This run uses the IHP SG13G2 PDK with a modified .lib file. The gates' delay, capacitance and power values were changed, so the results differ from those of the original IHP SG13G2. The other PDK files (.lef, .gds, wire RC) are unchanged.

<file path="config.mk">
export PLATFORM = ihp-sg13g2
export DESIGN_NAME = float_pipelined_lzc_normalizer
export DESIGN_NICKNAME = d
export VERILOG_FILES = /design/src/rtl/float_pipelined_lzc_normalizer_pkg.sv /design/src/rtl/float_lzc_group.sv /design/src/rtl/float_pipelined_lzc_normalizer.sv
export SDC_FILE = /design/constraint.sdc
export NUM_CORES = 1
export LEC_CHECK = 0
export BUFFER_PORTS_ARGS = -buffer_cell sg13g2_buf_2
export CAP_MARGIN = 20
export CORE_ASPECT_RATIO = 1.5
export CORE_MARGIN = 17
export CORE_UTILIZATION = 40
export DETAILED_ROUTE_END_ITERATION = 7
export GPL_ROUTABILITY_DRIVEN = 1
export LIB_FILES = /design/modified/sg13g2_stdcell_typ_1p20V_25C.lib
export PLACE_DENSITY = 0.73
export SETUP_SLACK_MARGIN = 0.02
export SKIP_CTS_REPAIR_TIMING = 1
export SLEW_MARGIN = 20
export SYNTH_ARGS = -nofsm -noshare
export SYNTH_HDL_FRONTEND = slang
export SYNTH_SLANG_ARGS = --single-unit
</file>
<file path="constraint.sdc">
create_clock -name clk -period 1.7 [get_ports clk]
set_clock_uncertainty 0.2 [all_clocks]
set_input_delay 0.255 -clock clk [delete_from_list [all_inputs] [get_ports clk]]
set_output_delay 0.255 -clock clk [all_outputs]
set_load 0.01 [all_outputs]
</file>
<file path="src/rtl/float_pipelined_lzc_normalizer_pkg.sv">
// Shared constants and helpers for the pipelined LZC normalizer.
// Latency: n/a (package only).
// Backpressure: n/a. Group geometry helpers keep the group split identical everywhere it is used.
package float_pipelined_lzc_normalizer_pkg;

  // Register stages between input and output (S1..S3).
  localparam int NUM_STAGES = 3;

  // Number of groups the mantissa is split into, MSB group first.
  function automatic int num_groups(input int width, input int grp);
    return (width + grp - 1) / grp;
  endfunction

  // Width of the least-significant group; may be narrower than the others.
  function automatic int last_group_size(input int width, input int grp);
    return width - (num_groups(width, grp) - 1) * grp;
  endfunction

endpackage

</file>
<file path="src/rtl/float_lzc_group.sv">
// Combinational leading-zero count of one mantissa group plus a nonzero flag.
// Latency: 0 cycles (purely combinational).
// Backpressure: none; follows whatever stage samples it.
// Ports: grp_dat (group bits, MSB first), lz (0..WIDTH), nonzero (any bit set).
module float_lzc_group #(
  parameter int WIDTH = 8,
  parameter int CW    = $clog2(WIDTH + 1)
) (
  input  logic [WIDTH-1:0] grp_dat,
  output logic [CW-1:0]    lz,
  output logic             nonzero
);

  // Scan upward so the highest set bit is the last one to write lz.
  always_comb begin
    lz = CW'(WIDTH);
    for (int i = 0; i < WIDTH; i++) begin
      if (grp_dat[i]) lz = CW'(WIDTH - 1 - i);
    end
  end

  assign nonzero = |grp_dat;

endmodule

</file>
<file path="src/rtl/float_pipelined_lzc_normalizer.sv">
// Pipelined leading-zero counter + normalizing shifter: scaled count, MSB-aligned mantissa, zero flag, tag.
// Latency: 3 cycles (S1 group counts, S2 group select, S3 shift/scale) with no backpressure.
// Backpressure: valid/ready; each stage advances when empty or when the next advances, bubbles collapse.
// Ports: clk, reset (sync, active-high); in_valid/in_ready/in_data/in_tag;
//        out_valid/out_ready/out_count/out_mant/out_zero/out_tag.
module float_pipelined_lzc_normalizer
  import float_pipelined_lzc_normalizer_pkg::*;
#(
  parameter int INPUT_WIDTH  = 24,
  parameter int OUTPUT_WIDTH = 5,
  parameter int OUTPUT_STEP  = 1,
  parameter int OUTPUT_BIAS  = 0,
  parameter int GROUP_SIZE   = 8,
  parameter int TAG_WIDTH    = 8
) (
  input  logic                    clk,
  input  logic                    reset,
  input  logic                    in_valid,
  output logic                    in_ready,
  input  logic [INPUT_WIDTH-1:0]  in_data,
  input  logic [TAG_WIDTH-1:0]    in_tag,
  output logic                    out_valid,
  input  logic                    out_ready,
  output logic [OUTPUT_WIDTH-1:0] out_count,
  output logic [INPUT_WIDTH-1:0]  out_mant,
  output logic                    out_zero,
  output logic [TAG_WIDTH-1:0]    out_tag
);

  localparam int NG      = num_groups(INPUT_WIDTH, GROUP_SIZE);
  localparam int LAST_GS = last_group_size(INPUT_WIDTH, GROUP_SIZE);
  localparam int LCW     = $clog2(GROUP_SIZE + 1);
  localparam int LZW     = $clog2(INPUT_WIDTH + 1);

  // ---------------- stage valid / advance ----------------
  logic [NUM_STAGES-1:0] stg_vld_q, stg_vld_d, stg_adv, stg_in_vld;

  assign stg_in_vld = {stg_vld_q[NUM_STAGES-2:0], in_valid};

  // A stage advances unless it and every stage after it are full and the
  // output is stalled; written flat so no combinational chain forms.
  for (genvar k = 0; k < NUM_STAGES; k++) begin : g_stage
    assign stg_adv[k]   = out_ready | ~(&stg_vld_q[NUM_STAGES-1:k]);
    assign stg_vld_d[k] = stg_adv[k] ? stg_in_vld[k] : stg_vld_q[k];
  end

  assign in_ready  = stg_adv[0] & ~reset;
  assign out_valid = stg_vld_q[NUM_STAGES-1];

  // ---------------- S1: per-group counts ----------------
  logic [LCW-1:0] grp_lz [NG];
  logic [NG-1:0]  grp_nz;

  // Group 0 is the most significant; the last group takes the leftover bits.
  for (genvar g = 0; g < NG; g++) begin : g_grp
    if (g == NG - 1) begin : g_last
      float_lzc_group #(.WIDTH(LAST_GS), .CW(LCW)) u_grp (
        .grp_dat (in_data[LAST_GS-1:0]),
        .lz      (grp_lz[g]),
        .nonzero (grp_nz[g])
      );
    end else begin : g_full
      float_lzc_group #(.WIDTH(GROUP_SIZE), .CW(LCW)) u_grp (
        .grp_dat (in_data[INPUT_WIDTH-1-g*GROUP_SIZE -: GROUP_SIZE]),
        .lz      (grp_lz[g]),
        .nonzero (grp_nz[g])
      );
    end
  end

  logic [INPUT_WIDTH-1:0] s1_dat_q, s1_dat_d;
  logic [TAG_WIDTH-1:0]   s1_tag_q, s1_tag_d;
  logic [LCW-1:0]         s1_lz_q [NG];
  logic [LCW-1:0]         s1_lz_d [NG];
  logic [NG-1:0]          s1_nz_q, s1_nz_d;

  always_comb begin
    s1_dat_d = s1_dat_q;
    s1_tag_d = s1_tag_q;
    s1_lz_d  = s1_lz_q;
    s1_nz_d  = s1_nz_q;
    if (stg_adv[0]) begin
      s1_dat_d = in_data;
      s1_tag_d = in_tag;
      s1_lz_d  = grp_lz;
      s1_nz_d  = grp_nz;
    end
  end

  // ---------------- S2: pick most-significant nonzero group ----------------
  logic [LZW-1:0]         s2_lz_c;
  logic                   s2_zero_c;
  logic [INPUT_WIDTH-1:0] s2_dat_q, s2_dat_d;
  logic [TAG_WIDTH-1:0]   s2_tag_q, s2_tag_d;
  logic [LZW-1:0]         s2_lz_q, s2_lz_d;
  logic                   s2_zero_q, s2_zero_d;

  // Walk from the LSB group upward so the highest nonzero group wins.
  always_comb begin
    s2_lz_c   = LZW'(INPUT_WIDTH);
    s2_zero_c = 1'b1;
    for (int g = NG - 1; g >= 0; g--) begin
      if (s1_nz_q[g]) begin
        s2_lz_c   = LZW'(g * GROUP_SIZE) + LZW'(s1_lz_q[g]);
        s2_zero_c = 1'b0;
      end
    end
  end

  always_comb begin
    s2_dat_d  = s2_dat_q;
    s2_tag_d  = s2_tag_q;
    s2_lz_d   = s2_lz_q;
    s2_zero_d = s2_zero_q;
    if (stg_adv[1]) begin
      s2_dat_d  = s1_dat_q;
      s2_tag_d  = s1_tag_q;
      s2_lz_d   = s2_lz_c;
      s2_zero_d = s2_zero_c;
    end
  end

  // ---------------- S3: normalize and scale ----------------
  logic [INPUT_WIDTH-1:0]  s3_mant_q, s3_mant_d;
  logic [OUTPUT_WIDTH-1:0] s3_count_q, s3_count_d;
  logic                    s3_zero_q, s3_zero_d;
  logic [TAG_WIDTH-1:0]    s3_tag_q, s3_tag_d;

  // A zero input has lz == INPUT_WIDTH, so the shift already yields zero.
  always_comb begin
    s3_mant_d  = s3_mant_q;
    s3_count_d = s3_count_q;
    s3_zero_d  = s3_zero_q;
    s3_tag_d   = s3_tag_q;
    if (stg_adv[2]) begin
      s3_mant_d  = s2_dat_q << s2_lz_q;
      s3_count_d = OUTPUT_WIDTH'(OUTPUT_BIAS + OUTPUT_STEP * int'(s2_lz_q));
      s3_zero_d  = s2_zero_q;
      s3_tag_d   = s2_tag_q;
    end
  end

  always_ff @(posedge clk) begin
    if (reset) begin
      stg_vld_q  <= '0;
      s1_dat_q   <= '0;
      s1_tag_q   <= '0;
      s1_nz_q    <= '0;
      for (int g = 0; g < NG; g++) s1_lz_q[g] <= '0;
      s2_dat_q   <= '0;
      s2_tag_q   <= '0;
      s2_lz_q    <= '0;
      s2_zero_q  <= 1'b0;
      s3_mant_q  <= '0;
      s3_count_q <= '0;
      s3_zero_q  <= 1'b0;
      s3_tag_q   <= '0;
    end else begin
      stg_vld_q  <= stg_vld_d;
      s1_dat_q   <= s1_dat_d;
      s1_tag_q   <= s1_tag_d;
      s1_nz_q    <= s1_nz_d;
      s1_lz_q    <= s1_lz_d;
      s2_dat_q   <= s2_dat_d;
      s2_tag_q   <= s2_tag_d;
      s2_lz_q    <= s2_lz_d;
      s2_zero_q  <= s2_zero_d;
      s3_mant_q  <= s3_mant_d;
      s3_count_q <= s3_count_d;
      s3_zero_q  <= s3_zero_d;
      s3_tag_q   <= s3_tag_d;
    end
  end

  assign out_count = s3_count_q;
  assign out_mant  = s3_mant_q;
  assign out_zero  = s3_zero_q;
  assign out_tag   = s3_tag_q;

endmodule

</file>
<file path="ihp-sg13g2_excerpts/config.mk">
# Excerpt of ihp-sg13g2/config.mk
# A value set with ?= is a default, which the design's own settings replace.
export DONT_USE_CELLS += \
sg13g2_lgcp_1 \
sg13g2_sighold \
sg13g2_slgcp_1 \
sg13g2_dfrbp_2
export IO_PLACER_V ?= Metal2
export IO_PLACER_H ?= Metal3
export MIN_ROUTING_LAYER    ?= Metal2
export MAX_ROUTING_LAYER    ?= Metal5
</file>
<file path="ihp-sg13g2_excerpts/tech.lef">
# Excerpt of ihp-sg13g2/lef/sg13g2_tech.lef
LAYER Metal1
  TYPE ROUTING ;
  DIRECTION HORIZONTAL ;
  PITCH 0.42 ;
  WIDTH 0.16 ;
END Metal1
LAYER Metal2
  TYPE ROUTING ;
  DIRECTION VERTICAL ;
  PITCH 0.48 ;
  WIDTH 0.20 ;
END Metal2
LAYER Metal3
  TYPE ROUTING ;
  DIRECTION HORIZONTAL ;
  PITCH 0.42 ;
  WIDTH 0.20 ;
END Metal3
LAYER Metal4
  TYPE ROUTING ;
  DIRECTION VERTICAL ;
  PITCH 0.48 ;
  WIDTH 0.20 ;
END Metal4
LAYER Metal5
  TYPE ROUTING ;
  DIRECTION HORIZONTAL ;
  PITCH 0.42 ;
  WIDTH 0.20 ;
END Metal5
# Excerpt of ihp-sg13g2/lef/sg13g2_stdcell.lef
SITE CoreSite
  CLASS CORE ;
  SIZE 0.48 BY 3.78 ;
END CoreSite
</file>
<file path="ihp-sg13g2_excerpts/setRC.tcl">
# Excerpt of ihp-sg13g2/setRC.tcl
# kohm/um and pF/um, for estimates until the routed wires are extracted.
set_layer_rc -layer Metal2 -resistance 2.53519E-03 -capacitance 1.69121E-04
set_layer_rc -layer Metal3 -resistance 1.54329E-03 -capacitance 1.82832E-04
set_layer_rc -layer Metal4 -resistance 6.31424E-04 -capacitance 1.66454E-04
set_layer_rc -layer Metal5 -resistance 6.84051E-04 -capacitance 8.57431E-05
set_wire_rc -signal -resistance 2.07259E-03 -capacitance 1.73072E-04
set_wire_rc -clock -resistance 2.48603E-03 -capacitance 1.44812E-04
</file>
<file path="ihp-sg13g2_excerpts/modified/cells.lib">
/* Modified .lib (not the original IHP SG13G2 values) */
/* An excerpt, not the whole library; the values are the modified ones that the flow read. It holds,
   for a selection of cell families, the type with the most instances after synthesis of the first
   run. Some cells of the worst setup path after layout of the first run are included. Delay tables
   are given for some arcs of that path, cut to the rows and columns near its slews and loads. Where
   several tables fit an arc's edges, the slowest sets its delay; tables that set no delay on this
   path are left out. Further tables are examples, with their first few index points only. Other
   cells, attributes and tables are omitted. */
/* /design/modified/sg13g2_stdcell_typ_1p20V_25C.lib (modified) */
library (sg13g2_stdcell_typ_1p20V_25C) {
  delay_model : table_lookup;
  capacitive_load_unit (1,pf);
  leakage_power_unit : "1pW";
  time_unit : "1ns";
  voltage_unit : "1V";
  nom_voltage : 1.2;
  power_lut_template (POWER_7x7ds1) {
    variable_1 : input_transition_time;
    variable_2 : total_output_net_capacitance;
  }
  lu_table_template (TIMING_DELAY_7x7ds1) {
    variable_1 : input_net_transition;
    variable_2 : total_output_net_capacitance;
  }
  power_lut_template (passive_POWER_7x1ds1) {
    variable_1 : input_transition_time;
  }
  cell (sg13g2_a21oi_1) {
    area : 9.072;
    cell_leakage_power : 53.8042;
    pin (Y) {
      direction : "output";
      function : "!((A1*A2)+B1)";
      timing () {
        related_pin : "A2";
        timing_sense : negative_unate;
        timing_type : combinational;
        cell_fall (TIMING_DELAY_7x7ds1) {
          index_1 ("0.174, 0.3294");
          index_2 ("0.001, 0.0234");
          values ( \
            "0.131696, 0.299409", \
            "0.169612, 0.37621" \
          );
        }
      }
      internal_power () {
        related_pin : "B1";
        rise_power (POWER_7x7ds1) {
          index_1 ("0.0186, 0.0966");
          index_2 ("0.001, 0.0234");
          values ( \
            "0.00182997, 0.00219508", \
            "0.00178146, 0.00199201" \
          );
        }
      }
    }
    pin (A1) {
      direction : "input";
      capacitance : 0.00289336;
      rise_capacitance : 0.00286648;
      fall_capacitance : 0.00292024;
    }
    pin (A2) {
      direction : "input";
      capacitance : 0.00292751;
      rise_capacitance : 0.00297199;
      fall_capacitance : 0.00288303;
    }
    pin (B1) {
      direction : "input";
      capacitance : 0.00276316;
      rise_capacitance : 0.00283085;
      fall_capacitance : 0.00269548;
    }
  }
  cell (sg13g2_and2_1) {
    area : 9.072;
    cell_leakage_power : 71.5572;
    pin (X) {
      direction : "output";
      function : "(A*B)";
      timing () {
        related_pin : "A";
        timing_sense : positive_unate;
        timing_type : combinational;
        cell_rise (TIMING_DELAY_7x7ds1) {
          index_1 ("0.0186, 0.0966");
          index_2 ("0.001, 0.0234, 0.039");
          values ( \
            "0.0709383, 0.144538, 0.1913", \
            "0.105381, 0.180022, 0.226703" \
          );
        }
      }
    }
    pin (A) {
      direction : "input";
      capacitance : 0.00294937;
      rise_capacitance : 0.00295147;
      fall_capacitance : 0.00294726;
    }
    pin (B) {
      direction : "input";
      capacitance : 0.0029419;
      rise_capacitance : 0.00300382;
      fall_capacitance : 0.00287998;
    }
  }
  cell (sg13g2_buf_1) {
    area : 7.2576;
    cell_leakage_power : 95.9758;
    pin (X) {
      direction : "output";
      function : "A";
      timing () {
        related_pin : "A";
        timing_sense : positive_unate;
        timing_type : combinational;
        cell_fall (TIMING_DELAY_7x7ds1) {
          index_1 ("0.0186, 0.0966");
          index_2 ("0.001, 0.0234");
          values ( \
            "0.0584951, 0.119759", \
            "0.0948842, 0.157771" \
          );
        }
      }
    }
    pin (A) {
      direction : "input";
      capacitance : 0.00301031;
      rise_capacitance : 0.00304933;
      fall_capacitance : 0.00297129;
    }
  }
  cell (sg13g2_dfrbpq_1) {
    area : 48.9888;
    cell_leakage_power : 444.149;
    pin (Q) {
      direction : "output";
      function : "IQ";
    }
    pin (CLK) {
      direction : "input";
      capacitance : 0.00337901;
      rise_capacitance : 0.00362261;
      fall_capacitance : 0.00309481;
      internal_power () {
        rise_power (passive_POWER_7x1ds1) {
          index_1 ("0.0186, 0.0966");
          values ( \
            "0.00872697, 0.0084218" \
          );
        }
      }
    }
    pin (D) {
      direction : "input";
      capacitance : 0.00173194;
      rise_capacitance : 0.00171963;
      fall_capacitance : 0.00174426;
    }
    pin (RESET_B) {
      direction : "input";
      capacitance : 0.00620573;
      rise_capacitance : 0.00621784;
      fall_capacitance : 0.00619562;
    }
    ff (IQ,IQN) {
      clear : "RESET_B'";
      clocked_on : "CLK";
      next_state : "D";
    }
  }
  cell (sg13g2_dfrbpq_2) {
    area : 50.8032;
    pin (Q) {
      direction : "output";
      function : "IQ";
      timing () {
        related_pin : "CLK";
        timing_sense : non_unate;
        timing_type : rising_edge;
        cell_rise (TIMING_DELAY_7x7ds1) {
          index_1 ("0.0186, 0.0966, 0.174");
          index_2 ("0.001, 0.0468");
          values ( \
            "0.227771, 0.325373", \
            "0.278838, 0.376428", \
            "0.313772, 0.41134" \
          );
        }
      }
    }
    pin (CLK) {
      direction : "input";
      capacitance : 0.00339045;
      rise_capacitance : 0.00363447;
      fall_capacitance : 0.00310577;
    }
    pin (D) {
      direction : "input";
      capacitance : 0.0017364;
      rise_capacitance : 0.00172426;
      fall_capacitance : 0.00174855;
    }
    pin (RESET_B) {
      direction : "input";
      capacitance : 0.00625948;
      rise_capacitance : 0.00627212;
      fall_capacitance : 0.00624895;
    }
    ff (IQ,IQN) {
      clear : "RESET_B'";
      clocked_on : "CLK";
      next_state : "D";
    }
  }
  cell (sg13g2_inv_1) {
    area : 5.4432;
    cell_leakage_power : 29.6115;
    pin (Y) {
      direction : "output";
      function : "!(A)";
      timing () {
        related_pin : "A";
        timing_sense : negative_unate;
        timing_type : combinational;
        cell_rise (TIMING_DELAY_7x7ds1) {
          index_1 ("0.0186, 0.0966");
          index_2 ("0.001, 0.0234, 0.039");
          values ( \
            "0.0324922, 0.134137, 0.202456", \
            "0.0629368, 0.201259, 0.2723" \
          );
        }
      }
    }
    pin (A) {
      direction : "input";
      capacitance : 0.00372769;
      rise_capacitance : 0.00379496;
      fall_capacitance : 0.00366042;
    }
  }
  cell (sg13g2_mux2_1) {
    area : 18.144;
    cell_leakage_power : 113.316;
    pin (X) {
      direction : "output";
      function : "(!S*A0)+(S*A1)";
      timing () {
        related_pin : "S";
        timing_sense : negative_unate;
        timing_type : combinational;
        when : "(A0 * !A1)";
        cell_fall (TIMING_DELAY_7x7ds1) {
          index_1 ("0.0186, 0.0966");
          index_2 ("0.001, 0.0234");
          values ( \
            "0.20098, 0.296792", \
            "0.249388, 0.345096" \
          );
        }
      }
    }
    pin (A0) {
      direction : "input";
      capacitance : 0.0035591;
      rise_capacitance : 0.00361345;
      fall_capacitance : 0.00350474;
    }
    pin (A1) {
      direction : "input";
      capacitance : 0.0036923;
      rise_capacitance : 0.00374643;
      fall_capacitance : 0.00363817;
    }
    pin (S) {
      direction : "input";
      capacitance : 0.0064644;
      rise_capacitance : 0.00652364;
      fall_capacitance : 0.00640516;
    }
  }
  cell (sg13g2_nand2_1) {
    area : 7.2576;
    cell_leakage_power : 43.8726;
    pin (Y) {
      direction : "output";
      function : "!(A*B)";
      timing () {
        related_pin : "A";
        timing_sense : negative_unate;
        timing_type : combinational;
        cell_rise (TIMING_DELAY_7x7ds1) {
          index_1 ("0.0186, 0.0966, 0.174");
          index_2 ("0.001, 0.0234");
          values ( \
            "0.0238539, 0.0912033", \
            "0.0458909, 0.135989", \
            "0.0568883, 0.171473" \
          );
        }
      }
      internal_power () {
        related_pin : "B";
        rise_power (POWER_7x7ds1) {
          index_1 ("0.0186, 0.0966, 0.174");
          index_2 ("0.001, 0.0234");
          values ( \
            "0.00164961, 0.00177438", \
            "0.0015206, 0.00165926", \
            "0.00161898, 0.00160711" \
          );
        }
      }
    }
    pin (A) {
      direction : "input";
      capacitance : 0.00331882;
      rise_capacitance : 0.00336679;
      fall_capacitance : 0.00327085;
    }
    pin (B) {
      direction : "input";
      capacitance : 0.00342484;
      rise_capacitance : 0.00356043;
      fall_capacitance : 0.00328923;
    }
  }
  cell (sg13g2_nor2_1) {
    area : 7.2576;
    cell_leakage_power : 71.3142;
    pin (Y) {
      direction : "output";
      function : "!(A+B)";
    }
    pin (A) {
      direction : "input";
      capacitance : 0.00374004;
      rise_capacitance : 0.00370498;
      fall_capacitance : 0.00377509;
    }
    pin (B) {
      direction : "input";
      capacitance : 0.00359044;
      rise_capacitance : 0.00368111;
      fall_capacitance : 0.00349977;
    }
  }
  cell (sg13g2_nor3_1) {
    area : 9.072;
    pin (Y) {
      direction : "output";
      function : "!(A+B+C)";
      timing () {
        related_pin : "C";
        timing_sense : negative_unate;
        timing_type : combinational;
        cell_rise (TIMING_DELAY_7x7ds1) {
          index_1 ("0.0186, 0.0966");
          index_2 ("0.001, 0.0234");
          values ( \
            "0.0681628, 0.31732", \
            "0.0991107, 0.353797" \
          );
        }
      }
    }
    pin (A) {
      direction : "input";
      capacitance : 0.00370351;
      rise_capacitance : 0.00365326;
      fall_capacitance : 0.00375374;
    }
    pin (B) {
      direction : "input";
      capacitance : 0.00371738;
      rise_capacitance : 0.00370556;
      fall_capacitance : 0.00372921;
    }
    pin (C) {
      direction : "input";
      capacitance : 0.00356547;
      rise_capacitance : 0.0036607;
      fall_capacitance : 0.00347025;
    }
  }
  cell (sg13g2_o21ai_1) {
    area : 9.072;
    cell_leakage_power : 58.2544;
    pin (Y) {
      direction : "output";
      function : "!((A1+A2)*B1)";
      timing () {
        related_pin : "A1";
        timing_sense : negative_unate;
        timing_type : combinational;
        cell_rise (TIMING_DELAY_7x7ds1) {
          index_1 ("0.0186, 0.0966");
          index_2 ("0.001, 0.0234");
          values ( \
            "0.108952, 0.364512", \
            "0.155418, 0.417332" \
          );
        }
      }
    }
    pin (A1) {
      direction : "input";
      capacitance : 0.00370871;
      rise_capacitance : 0.0038106;
      fall_capacitance : 0.00360681;
    }
    pin (A2) {
      direction : "input";
      capacitance : 0.00367466;
      rise_capacitance : 0.00388029;
      fall_capacitance : 0.00346903;
    }
    pin (B1) {
      direction : "input";
      capacitance : 0.00353059;
      rise_capacitance : 0.00362958;
      fall_capacitance : 0.0034316;
    }
  }
  cell (sg13g2_or2_1) {
    area : 9.072;
    cell_leakage_power : 95.3628;
    pin (X) {
      direction : "output";
      function : "(A+B)";
      timing () {
        related_pin : "A";
        timing_sense : positive_unate;
        timing_type : combinational;
        cell_rise (TIMING_DELAY_7x7ds1) {
          index_1 ("0.0186, 0.0966");
          index_2 ("0.001, 0.0234, 0.039");
          values ( \
            "0.0614397, 0.133352, 0.180694", \
            "0.101948, 0.174431, 0.22183" \
          );
        }
      }
    }
    pin (A) {
      direction : "input";
      capacitance : 0.00348094;
      rise_capacitance : 0.00346761;
      fall_capacitance : 0.00349425;
    }
    pin (B) {
      direction : "input";
      capacitance : 0.00323894;
      rise_capacitance : 0.00331203;
      fall_capacitance : 0.00316583;
    }
  }
  cell (sg13g2_tiehi) {
    area : 7.2576;
    cell_leakage_power : 42.3883;
    pin (L_HI) {
      direction : "output";
      function : "1";
    }
  }
}
</file>
(results with the modified .lib)
; Yosys cells after proc, flatten, opt, wreduce, memory -nomap -nowiden
; Index checks and enable logic that the tools add are counted.
[word_totals]
output_inout_bits = 40
input_bits = 36
word_cells = 63
regBits = 126
[classes]
n_bitwise = 8
n_shift = 1
n_mux = 30
add_sub_neg = 2
n_reduce_logical = 5
[ops]
columns = operator, n
row1 = 2-to-1 mux 4 bit, 24
row2 = OR reduction 8 bit, 3
row3 = << shifter 24 x 5 -> 24 bit, 1
row4 = 2-to-1 mux 5 bit, 3
row5 = "adder 4 x 4 -> 5 bit, first input constant", 1
row6 = "adder 5 x 4 -> 5 bit, first input constant", 1
row7 = inverter 1 bit, 4
row8 = 2-to-1 mux 1 bit, 3
row9 = OR 1 bit, 3
row10 = AND reduction 3 bit, 1
row11 = AND reduction 2 bit, 1
row12 = bitwise AND 1 bit, 1

; Depth between registers and ports, before layout
; Gate-level depths: netlist of the first run.
[depth]
word_depth = 8
ltp_mapped = 8

; Modules after synthesis
; A second synthesis of the first run with hierarchy kept.
[hier_totals]
hier_cells = 744
hier_area_um2 = 12473.4
[modules_own_cells]
columns = mod, instances, cells_each, area_each_um2
row1 = float_pipelined_lzc_normalizer, 1, 693, 11978.0
row2 = float_lzc_group, 3, 17, 165.1

; Least setup slack after synthesis of the first run
; Ideal clock, no wire load.
[synth_timing]
kind = register to register
startpoint = reg s2_lz_q[2]
endpoint = reg s3_mant_q[14], in the netlist out_mant[14]
arrival_ns = 1.450
setup_slack_ns = -0.123
required_time_ns = 1.327
stages_incl_launch_ff = 8
path_cell_list = dfrbpq_1 buf_16 buf_16 mux2_2 mux4_1 mux2_1 a22oi_1 inv_1
[synth_between]
elab_chain_cells = 1
[synth_lines]
columns = item, line_no
row1 = "start, declared", float_pipelined_lzc_normalizer.sv:95  ; logic [LZW-1:0] s2_lz_q, s2_lz_d;
row2 = "start signal, assigned", float_pipelined_lzc_normalizer.sv:166  ; s2_lz_q <= s2_lz_d;
row3 = << shifter 24 x 5 -> 24 bit, float_pipelined_lzc_normalizer.sv:136  ; s3_mant_d = s2_dat_q << s2_lz_q;
row4 = "end signal, assigned", float_pipelined_lzc_normalizer.sv:168  ; s3_mant_q <= s3_mant_d;
row5 = "end, declared", float_pipelined_lzc_normalizer.sv:124  ; logic [INPUT_WIDTH-1:0] s3_mant_q, s3_mant_d;
; Every way passes these cells.
; A chain may end at the register's enable or synchronous reset.

; Worst setup path after layout of the first run
[layout_timing]
startpoint = reg s2_lz_q[1]
endpoint = reg s3_mant_q[18], in the netlist out_mant[18]
; Same word-level chain as after synthesis.

; The excerpt's cells in the synthesized netlist of the first run
[synth_cells_by_type]
columns = lib_cell, n, area_um2
row1 = nand2_1, 177, 1284.6
row2 = dfrbpq_1, 126, 6172.6
row3 = a21oi_1, 111, 1007.0
row4 = nor2_1, 61, 442.7
row5 = mux2_1, 47, 852.8
row6 = nor3_1, 25, 226.8
row7 = buf_1, 25, 181.4
row8 = o21ai_1, 24, 217.7
row9 = inv_1, 22, 119.8
row10 = and2_1, 7, 63.5
row11 = or2_1, 3, 27.2
row12 = tiehi, 1, 7.3
row13 = other types (19), 119, 1759.1
row14 = total, 748, 12362.4

; Worst setup path after layout of the first run, arc by arc
; Extracted parasitics: loads include the wires, and delays are computed at the effective capacitance, not at the whole load.
[layout_launch]
kind = register to register
launch_clk_at_ns = 0.4755
[layout_arcs]
columns = lib_cell, arc, edge_in_out, input_wire_delay_ns, in_slew_ns, output_load_pF, cell_delay_ns
row1 = dfrbpq_2, CLK to Q, rise to rise, 0.0000, 0.0316, 0.0389, 0.3169
row2 = buf_2, A to X, rise to rise, 0.0004, 0.1210, 0.0247, 0.1533
row3 = mux2_1, S to X, rise to fall, 0.0003, 0.0692, 0.0125, 0.2814
row4 = buf_1, A to X, fall to fall, 0.0002, 0.0928, 0.0113, 0.1220
row5 = nor3_1, C to Y, fall to rise, 0.0002, 0.0501, 0.0057, 0.1334
row6 = nor3_1, A to Y, rise to fall, 0.0000, 0.1371, 0.0039, 0.0972
row7 = a221oi_1, B2 to Y, fall to rise, 0.0000, 0.0616, 0.0089, 0.2797
row8 = a21oi_1, A2 to Y, rise to fall, 0.0001, 0.2521, 0.0066, 0.1973
[layout_capture]
arrival_ns = 2.0582
required_time_ns = 1.7766
setup_slack_ns = -0.2816

(results with the modified .lib)
==> results of run 1 <==
state kept, by name, indices dropped and copies added, names as in the netlist:
signal / count
out_count: 5
out_mant: 24
out_tag: 8
out_zero: 1
s1_dat_q: 24
s1_lz_q: 12
s1_nz_q: 3
s1_tag_q: 8
s2_dat_q: 24
s2_lz_q: 5
s2_tag_q: 8
s2_zero_q: 1
stg_vld_q: 3
cell usage after synthesis, drive strengths merged:
cell type	n	area share
a21o	1	0.0010
a21oi	111	0.081
a221oi	7	0.0082
a22oi	24	0.021
and2	7	0.0051
and3	2	0.0021
buf	55	0.052
dfrbpq	126	0.50
inv	23	0.010
mux2	51	0.075
mux4	11	0.034
nand2	177	0.10
nand2b	5	0.0037
nand3	8	0.0059
nand3b	1	0.0010
nand4	1	0.00088
nor2	61	0.036
nor2b	13	0.0095
nor3	27	0.021
nor4	8	0.0070
o21ai	24	0.018
or2	3	0.0022
or3	1	0.0010
tiehi	1	0.00059
per-layer routing:
layer | routed length, um | track usage | part of all wire | up-vias
Metal5 | 29 | 0 | 0.0011 | -
Metal4 | 2080 | 0.00573 | 0.078 | 2
Metal3 | 9960 | 0.111 | 0.37 | 250
Metal2 | 14600 | 0.215 | 0.55 | 2877
Metal1 | - | - | - | 3400
worst reg2reg max path, stage by stage (launching register included):
cell,delay [ps]
dfrbpq_2,320
buf_2,150
mux2_1,280
buf_1,120
nor3_1,130
nor3_1,100
a221oi_1,280
a21oi_1,200
cell families after synthesis:
group	synth area share
buf+inv	0.0622
compound gates	0.129
flops	0.499
mux	0.109
other cells	0.000587
simple gates	0.199
layout by cell type, fill, tap and decap left out, types with 5 or more instances in the layout:
cell | synthesis | layout
dlygate4sd3_1 | 0 | 34
a221oi_1 | 7 | 7
nand2_1 | 177 | 174
mux2_2 | 4 | 9
a22oi_1 | 24 | 24
nor4_1 | 8 | 8
buf_2 | 19 | 120
buf_1 | 25 | 117
dfrbpq_1 | 126 | 121
a21oi_1 | 111 | 108
buf_8 | 4 | 48
buf_4 | 4 | 12
mux4_1 | 11 | 11
mux2_1 | 47 | 42
dfrbpq_2 | 0 | 5
inv_1 | 22 | 19
nor2_1 | 61 | 57
nor3_1 | 25 | 23
and2_1 | 7 | 7
buf_16 | 3 | 17
o21ai_1 | 24 | 24
nand3_1 | 8 | 8
tiehi | 1 | 126
nor2b_1 | 13 | 11
layout make-up:
cell class,instances,area (um^2),area share
flip-flops and latches,126,6180,0.358
multi-input cells,543,5490,0.318
repair buffers,296,3040,0.176
clock buffers,52,1530,0.0885
tie cells,126,914,0.0529
inverters,23,132,0.00766
power groups by stage:
stage,combinational [W],sequential [W],clock [W]
floorplan,0.000359,0.00336,0
global placement,0.000548,0.00338,0
detailed placement,0.000556,0.00338,0
CTS,0.000561,0.00335,0.00412
global route,0.000702,0.00336,0.00429
finish,0.000641,0.00335,0.00408
how the worst min path moves through the flow:
stage,slack [ps],endpoint,depth (start not counted)
finish,30,out_mant[16]$_SDFFE_PP0P_,3
floorplan,180,out_mant[11]$_SDFFE_PP0P_,2
global route,30,s2_lz_q[1]$_SDFFE_PP0P_,4
CTS,-210,out_mant[1]$_SDFFE_PP0P_,2
detailed placement,170,out_mant[11]$_SDFFE_PP0P_,2
global placement,170,out_mant[11]$_SDFFE_PP0P_,2
per-stage QoR:
stage | worst slack [ps] | instances | area [um^2] | total power (W) | util
final | -282 | 1166 | 17300 | 0.00808 | 0.571
after global routing | -298 | 1166 | 17300 | 0.00836 | 0.571
after CTS | -309 | 1118 | 16400 | 0.00804 | 0.541
after detailed placement | -245 | 1066 | 14800 | 0.00393 | 0.490
after global placement | -156 | 1065 | 14800 | 0.00392 | 0.490
after floorplan | -73.6 | 873 | 13300 | 0.00372 | -
==> flow_metrics.tcl, run 1 <==
set metrics [dict create \
    path_cells "buf_2 -> mux2_1 -> buf_1 -> nor3_1 -> nor3_1 -> a221oi_1 -> a21oi_1" \
    layout-drive-gt1-share 0.199 \
    regToRegEndpoint "out_mant[18]$_SDFFE_PP0P_" \
    fin_nets 1201 \
    ys_seq_elements 126 \
    drt-vias-per-instance 5.60 \
    track_usage 0.0799 \
    fillers 1627 \
    crit_family "compound AO/OA/AOI/OAI gates" \
    r2r-start "s2_lz_q[1]$_SDFFE_PP0P_" \
    grt_max_degree 17 \
    globalplace.congestion 0.519 \
    synth.distinct_cells 31 \
    die_w_um 178 \
    critPathMostFrequentCell "nor3_1" \
    hold_start "reset" \
    status "finished, violations left" \
    hpwl_um 20400 \
    drv_fanout 1 \
    syn_inst 748 \
    p_comb_frac 0.079 \
    cts.sinks 126 \
    hold_class "in -> reg" \
    drv_cap 0 \
    cp-start-kind "flop" \
    grt_pass1_vias 6360 \
    drc 0 \
    max_slew_margin 0.864 \
    setup_viol 23 \
    ios 76 \
    port_buffers 75 \
    cts_inserted_buffers 49 \
    endpoint "out_mant[18]$_SDFFE_PP0P_" \
    clock_latency_ps 470 \
    antenna_found_initial 0 \
    htree_levels 5 \
    cts_buffer_depth 3 \
    min_period_ps 1980 \
    cpMaxStageDelayCell "dfrbpq_2" \
    clk_pin_slew_ps 30 \
    critPathCaptureType "flop" \
    pwr-share-seq 0.415 \
    antennaDiodeCount 0 \
    hold_viol 0 \
    yosysSeqAreaShare 0.499 \
    slowest_delay_ps 320 \
    hold_ws_ps 31.1 \
    overflow 0 \
    max_freq_mhz 505 \
    ys_warn_count 1 \
    regToRegSetupSlack_ps -280 \
    wirelength_um 26700 \
    core_area_um2 30300 \
    cp_max_fo 6 \
    violations "max-fanout violations, negative setup slack" \
    dr.first_iter.drc_count 332 \
    period_share 1.17 \
    grt_pass1_wl_um 40700 \
    ir_drop_v 0.00891 \
    r2r_cells 7 \
    start_util 0.408 \
    rsz0062_at_grt "true" \
    slew_viol_final 0 \
    p_int_w 0.00633 \
    die_h_um 249 \
    clkPwrFrac 0.505 \
    tns_ps -3360 \
    cp_num_buf_inv 2 \
    crit_cells 7 \
    tapCellCount 0 \
    cp-startpoint "s2_lz_q[1]$_SDFFE_PP0P_" \
    first_pass_iters 5 \
    vias 6529 \
    syn_area_um2 12400 \
    fin_ws_ps -282 \
    die-area_um2 44300 \
    antenna_left 0 \
    syn2layout_area_growth_pct 39.9 \
    arrival_ps 2060 \
    worstMarginPinSlew_ps 341 \
    path_class "reg -> reg" \
    post_drt_wl_per_cell_um 22.9 \
    power_density_nw_per_um2 467 \
    row_count 56 \
    clockRootBuffer "buf_8" \
    p_sw_w 0.00174 \
    swShare 0.216 \
    syn_area_per_cell_um2 16.5 \
    cts_tree "built" \
    crit_required_ps 1780 \
    cellLeakagePower_nw 695 \
]
No activity file was read; power rests on OpenSTA's default activity.
==> run 2, diff against run 1 <==
--- a/config.mk
+++ b/config.mk
@@ -14,6 +14,7 @@
 export GPL_ROUTABILITY_DRIVEN = 1
 export LIB_FILES = /design/modified/sg13g2_stdcell_typ_1p20V_25C.lib
 export PLACE_DENSITY = 0.73
+export RECOVER_POWER = 50
 export SETUP_SLACK_MARGIN = 0.02
 export SKIP_CTS_REPAIR_TIMING = 1
 export SLEW_MARGIN = 20
(results with the modified .lib)
==> run 2 against run 1 <==
- the run still ends with max-fanout violations, negative setup slack unresolved
- power is essentially flat
- cell area shrank 0.69%
- combinational power shrank 1%
- register-to-register slack gained 20 ps
- die area is the same
- sequential power is essentially flat
- maximum frequency grew 1.2%
- via count shrank 0.80%
- flip-flop and latch count is the same
==> flow_metrics.tcl, run 2 (synthesis results as in run 1) <==
set metrics [dict create \
    port_buffers 75 \
    cp_max_fo 6 \
    cts_buffer_depth 3 \
    overflow 0 \
    ios 76 \
    max_freq_mhz 511 \
    grt_pass1_wl_um 40700 \
    tapCellCount 0 \
    die_w_um 178 \
    post-route-util 0.567 \
    metal2Wirelength_um 14600 \
    clockRootBuffer "buf_8" \
    layout_common_cells "nand2_1, buf_1, tiehi" \
    ir_drop_v 0.00826 \
    hold_ws_ps 30.7 \
    wirelength_um 26600 \
    layout-drive-gt1-share 0.159 \
    cts_tree "built" \
    hold_class "in -> reg" \
    drt-vias-per-instance 5.55 \
    layout_commonest_cell "nand2_1" \
    fin_ws_ps -259 \
    worstMarginPinSlew_ps 344 \
    htree_levels 5 \
    clk_pin_slew_ps 30 \
    dr_wl_metal3_um 9970 \
    antenna_found_initial 0 \
    cellLeakagePower_nw 695 \
    clock_latency_ps 470 \
    row_count 56 \
    setup_viol 28 \
    grt_pass1_vias 6360 \
    hpwl_um 20400 \
    wl_metal4_um 2040 \
    antennaDiodeCount 0 \
    arrival_ps 2040 \
    vias 6477 \
    hold_viol 0 \
    drv_cap 0 \
    first_pass_iters 4 \
    crit_required_ps 1780 \
    fin_nets 1201 \
    slew_viol_final 0 \
    rsz0062_at_grt "true" \
    die-area_um2 44300 \
    max_slew_margin 0.863 \
    drc 0 \
    drv_fanout 1 \
    post_drt_wl_per_cell_um 22.8 \
    cts_inserted_buffers 49 \
    critPathCaptureType "flop" \
    grt_max_degree 17 \
    core_area_um2 30300 \
    globalplace.congestion 0.519 \
    antenna_left 0 \
    violations "max-fanout violations, negative setup slack" \
    period_share 1.15 \
    cp-start-kind "flop" \
    status "finished, violations left" \
    cts.sinks 126 \
    path_class "reg -> reg" \
    syn2layout_area_growth_pct 38.9 \
    start_util 0.408 \
    power_density_nw_per_um2 470 \
    min_period_ps 1960 \
    die_h_um 249 \
    dr.first_iter.drc_count 374 \
    track_usage 0.0799 \
]
-- run 2: routing by layer --
metal,track usage,up-vias,part of all wire
Metal3,0.111,232,0.38
Metal4,0.00573,2,0.077
Metal1,-,3401,-
Metal5,0,-,0.000038
Metal2,0.215,2842,0.55
-- run 2: layout make-up --
class	instances	area, um^2
inverters	23	132
flip-flops and latches	126	6180
multi-input cells	543	5480
clock buffers	52	1530
tie cells	126	914
repair buffers	296	2930
fillers	1646	13100
-- run 2: critical path: stages (launching register included) --
cell	delay, ps
dfrbpq_2	320
buf_2	150
mux2_1	280
buf_1	120
nor3_1	130
nor3_1	100
a221oi_1	270
a21oi_1	190
-- run 2: per-stage QoR --
stage          setup TNS, ps  std cells  setup WS (ps)  instance area [um^2]  total power, W
6_report               -3410       1166           -259                 17200         0.00807
5_1_grt               -10140       1166           -298                 17200         0.00835
4_1_cts                -4130       1118           -309                 16400         0.00804
3_5_place_dp           -2790       1066           -245                 14800         0.00393
3_3_place_gp           -1940       1065           -156                 14800         0.00392
2_1_floorplan           -136        873          -73.6                 13300         0.00372
-- run 2: path summary, 6_finish.rpt --
| check | from | end | slack [ps] | cells past startpoint |
|---|---|---|---|---|
| max | s2_lz_q[1]$_SDFFE_PP0P_ | out_mant[18]$_SDFFE_PP0P_ | -260 | 7 |
| min | reset | out_mant[16]$_SDFFE_PP0P_ | 30 | 3 |
| max reg2reg | s2_lz_q[1]$_SDFFE_PP0P_ | out_mant[18]$_SDFFE_PP0P_ | -260 | 7 |
| min reg2reg | out_mant[11]$_SDFFE_PP0P_ | out_mant[11]$_SDFFE_PP0P_ | 170 | 2 |
-- run 2: report_power, final --
| group | switching, W | internal (W) |
|---|---|---|
| Combinational | 0.000343 | 0.000289 |
| Sequential | 0.0000671 | 0.00329 |
| Clock | 0.00133 | 0.00275 |
| Total | 0.00174 | 0.00633 |
==> run 3, diff against run 2 <==
==> constraint.sdc (replaced) <==
create_clock -name clk -period 1.6 [get_ports clk]
set_clock_uncertainty 0.2 [all_clocks]
set_input_delay 0.24 -clock clk [delete_from_list [all_inputs] [get_ports clk]]
set_output_delay 0.24 -clock clk [all_outputs]
set_load 0.01 [all_outputs]
(results with the modified .lib)
==> run 3 against run 2 <==
- the flow still finishes with violations (max-fanout violations, negative setup slack)
- hold slack improved by 3.7 ps
- routed wire length is 11% higher
- cell count is 2.1% higher
- combinational power is 22% higher
- die area did not move
- maximum frequency fell by 0.14%
- setup slack worse by 100 ps
- cell area increased by 8.2%
- count of clock-buffer cells in the layout stayed put
- flip-flop and latch count did not move
- sequential share of layout area shrank 2.7 points
==> flow_metrics.tcl, run 3 (synthesis results as in run 1) <==
set metrics [dict create \
    cellLeakagePower_nw 671 \
    grt_max_degree 17 \
    cp-startpoint "s2_lz_q[1]$_SDFFE_PP0P_" \
    antenna_left 0 \
    path_cells "buf_8 -> mux2_1 -> a22oi_1 -> o21ai_1 -> a221oi_1 -> nor2_1" \
    drt-vias-per-instance 5.79 \
    max_slew_margin 0.866 \
    max_freq_mhz 510 \
    power_w 0.00869 \
    path_class "reg -> reg" \
    violations "max-fanout violations, negative setup slack" \
    arrival_ps 2050 \
    vias 6890 \
    syn2layout_area_growth_pct 50.3 \
    rsz0062_at_grt "true" \
    metal2Wirelength_um 16000 \
    clockRootBuffer "buf_8" \
    first_pass_iters 5 \
    globalplace.congestion 0.495 \
    layout-drive-gt1-share 0.305 \
    cts.sinks 126 \
    wl_metal4_um 2910 \
    min_period_ps 1960 \
    cpMaxStageDelayCell "dfrbpq_2" \
    die_w_um 178 \
    hold_class "in -> reg" \
    die_h_um 249 \
    slowest_delay_ps 310 \
    dp_worst_setup_slack_ps -298 \
    htree_levels 5 \
    tapCellCount 0 \
    fin_ws_ps -362 \
    slew_viol_final 0 \
    r2r-start "s2_lz_q[1]$_SDFFE_PP0P_" \
    fin_nets 1225 \
    dr.first_iter.drc_count 393 \
    cp_max_fo 6 \
    crit_required_ps 1690 \
    clk_pin_slew_ps 30 \
    status "finished, violations left" \
    ios 76 \
    layout_common_cells "nand2_1, tiehi, dfrbpq_1" \
    row_count 56 \
    cts_inserted_buffers 49 \
    port_buffers 75 \
    clock_latency_ps 480 \
    drc 0 \
    hold_viol 0 \
    dr_wl_metal3_um 10700 \
    die-area_um2 44300 \
    cts_buffer_depth 3 \
    power_density_nw_per_um2 468 \
    cts_tree "built" \
    overflow 0 \
    routed.top_layer "Metal5" \
    start_util 0.408 \
    grt_pass1_vias 6429 \
    layout_commonest_cell "nand2_1" \
    worstMarginPinSlew_ps 335 \
    track_usage 0.0795 \
    grt_pass1_wl_um 40700 \
    drv_cap 0 \
    drv_fanout 1 \
    hold_start "reset" \
    period_share 1.23 \
    core_area_um2 30300 \
    antenna_found_initial 0 \
    setup_viol 95 \
    critPathCaptureType "flop" \
    cp-start-kind "flop" \
    antennaDiodeCount 0 \
    hpwl_um 20500 \
    crit_family "compound AO/OA/AOI/OAI gates" \
    cp_num_buf_inv 1 \
    post_drt_wl_per_cell_um 24.9 \
    ir_drop_v 0.00965 \
    wirelength_um 29600 \
]
## run 3: metrics by stage
stage	utilization	instances	setup TNS, ps	hold WS, ps	area [um^2]
floorplan	-	873	-1080	181	13400
global placement	0.499	1071	-12570	159	15100
detailed placement	0.499	1071	-14150	173	15100
CTS	0.549	1123	-12170	-208	16600
global route	0.614	1190	-19250	-11.1	18600
finish	0.614	1190	-8680	34.5	18600
## run 3: final cells by class
| class | count | area [um^2] |
|---|---|---|
| Multi-Input combinational cell | 543 | 6010 |
| Sequential cell | 126 | 6180 |
| Tie cell | 126 | 914 |
| Clock buffer | 52 | 1530 |
| Timing Repair Buffer | 320 | 3800 |
| Fill cell | 1484 | 11700 |
| Inverter | 23 | 145 |
## run 3: where the power goes
part / switching [W] / internal (W) / total [W]
clock: 0.00143 / 0.00292 / 0.00435
combinational: 0.000412 / 0.000360 / 0.000772
sequential: 0.0000756 / 0.00349 / 0.00357
total: 0.00192 / 0.00677 / 0.00869
## run 3: worst min-delay path, stage by stage
cell	delay [ps]
buf_2	110
buf_2	160
o21ai_1	140
## run 3: per-layer routing
layer / vias to the layer above / track usage
Metal1: 3447 / -
Metal2: 3098 / 0.211
Metal3: 343 / 0.108
Metal4: 2 / 0.0109
Metal5: - / 0
## run 3: final timing paths
kind | endpoint | slack (ps) | depth (start not counted)
hold / removal | out_mant[21]$_SDFFE_PP0P_ | 30 | 3
setup / recovery | out_mant[19]$_SDFFE_PP0P_ | -360 | 6
hold reg to reg | out_mant[9]$_SDFFE_PP0P_ | 190 | 2
setup reg to reg | out_mant[19]$_SDFFE_PP0P_ | -360 | 6
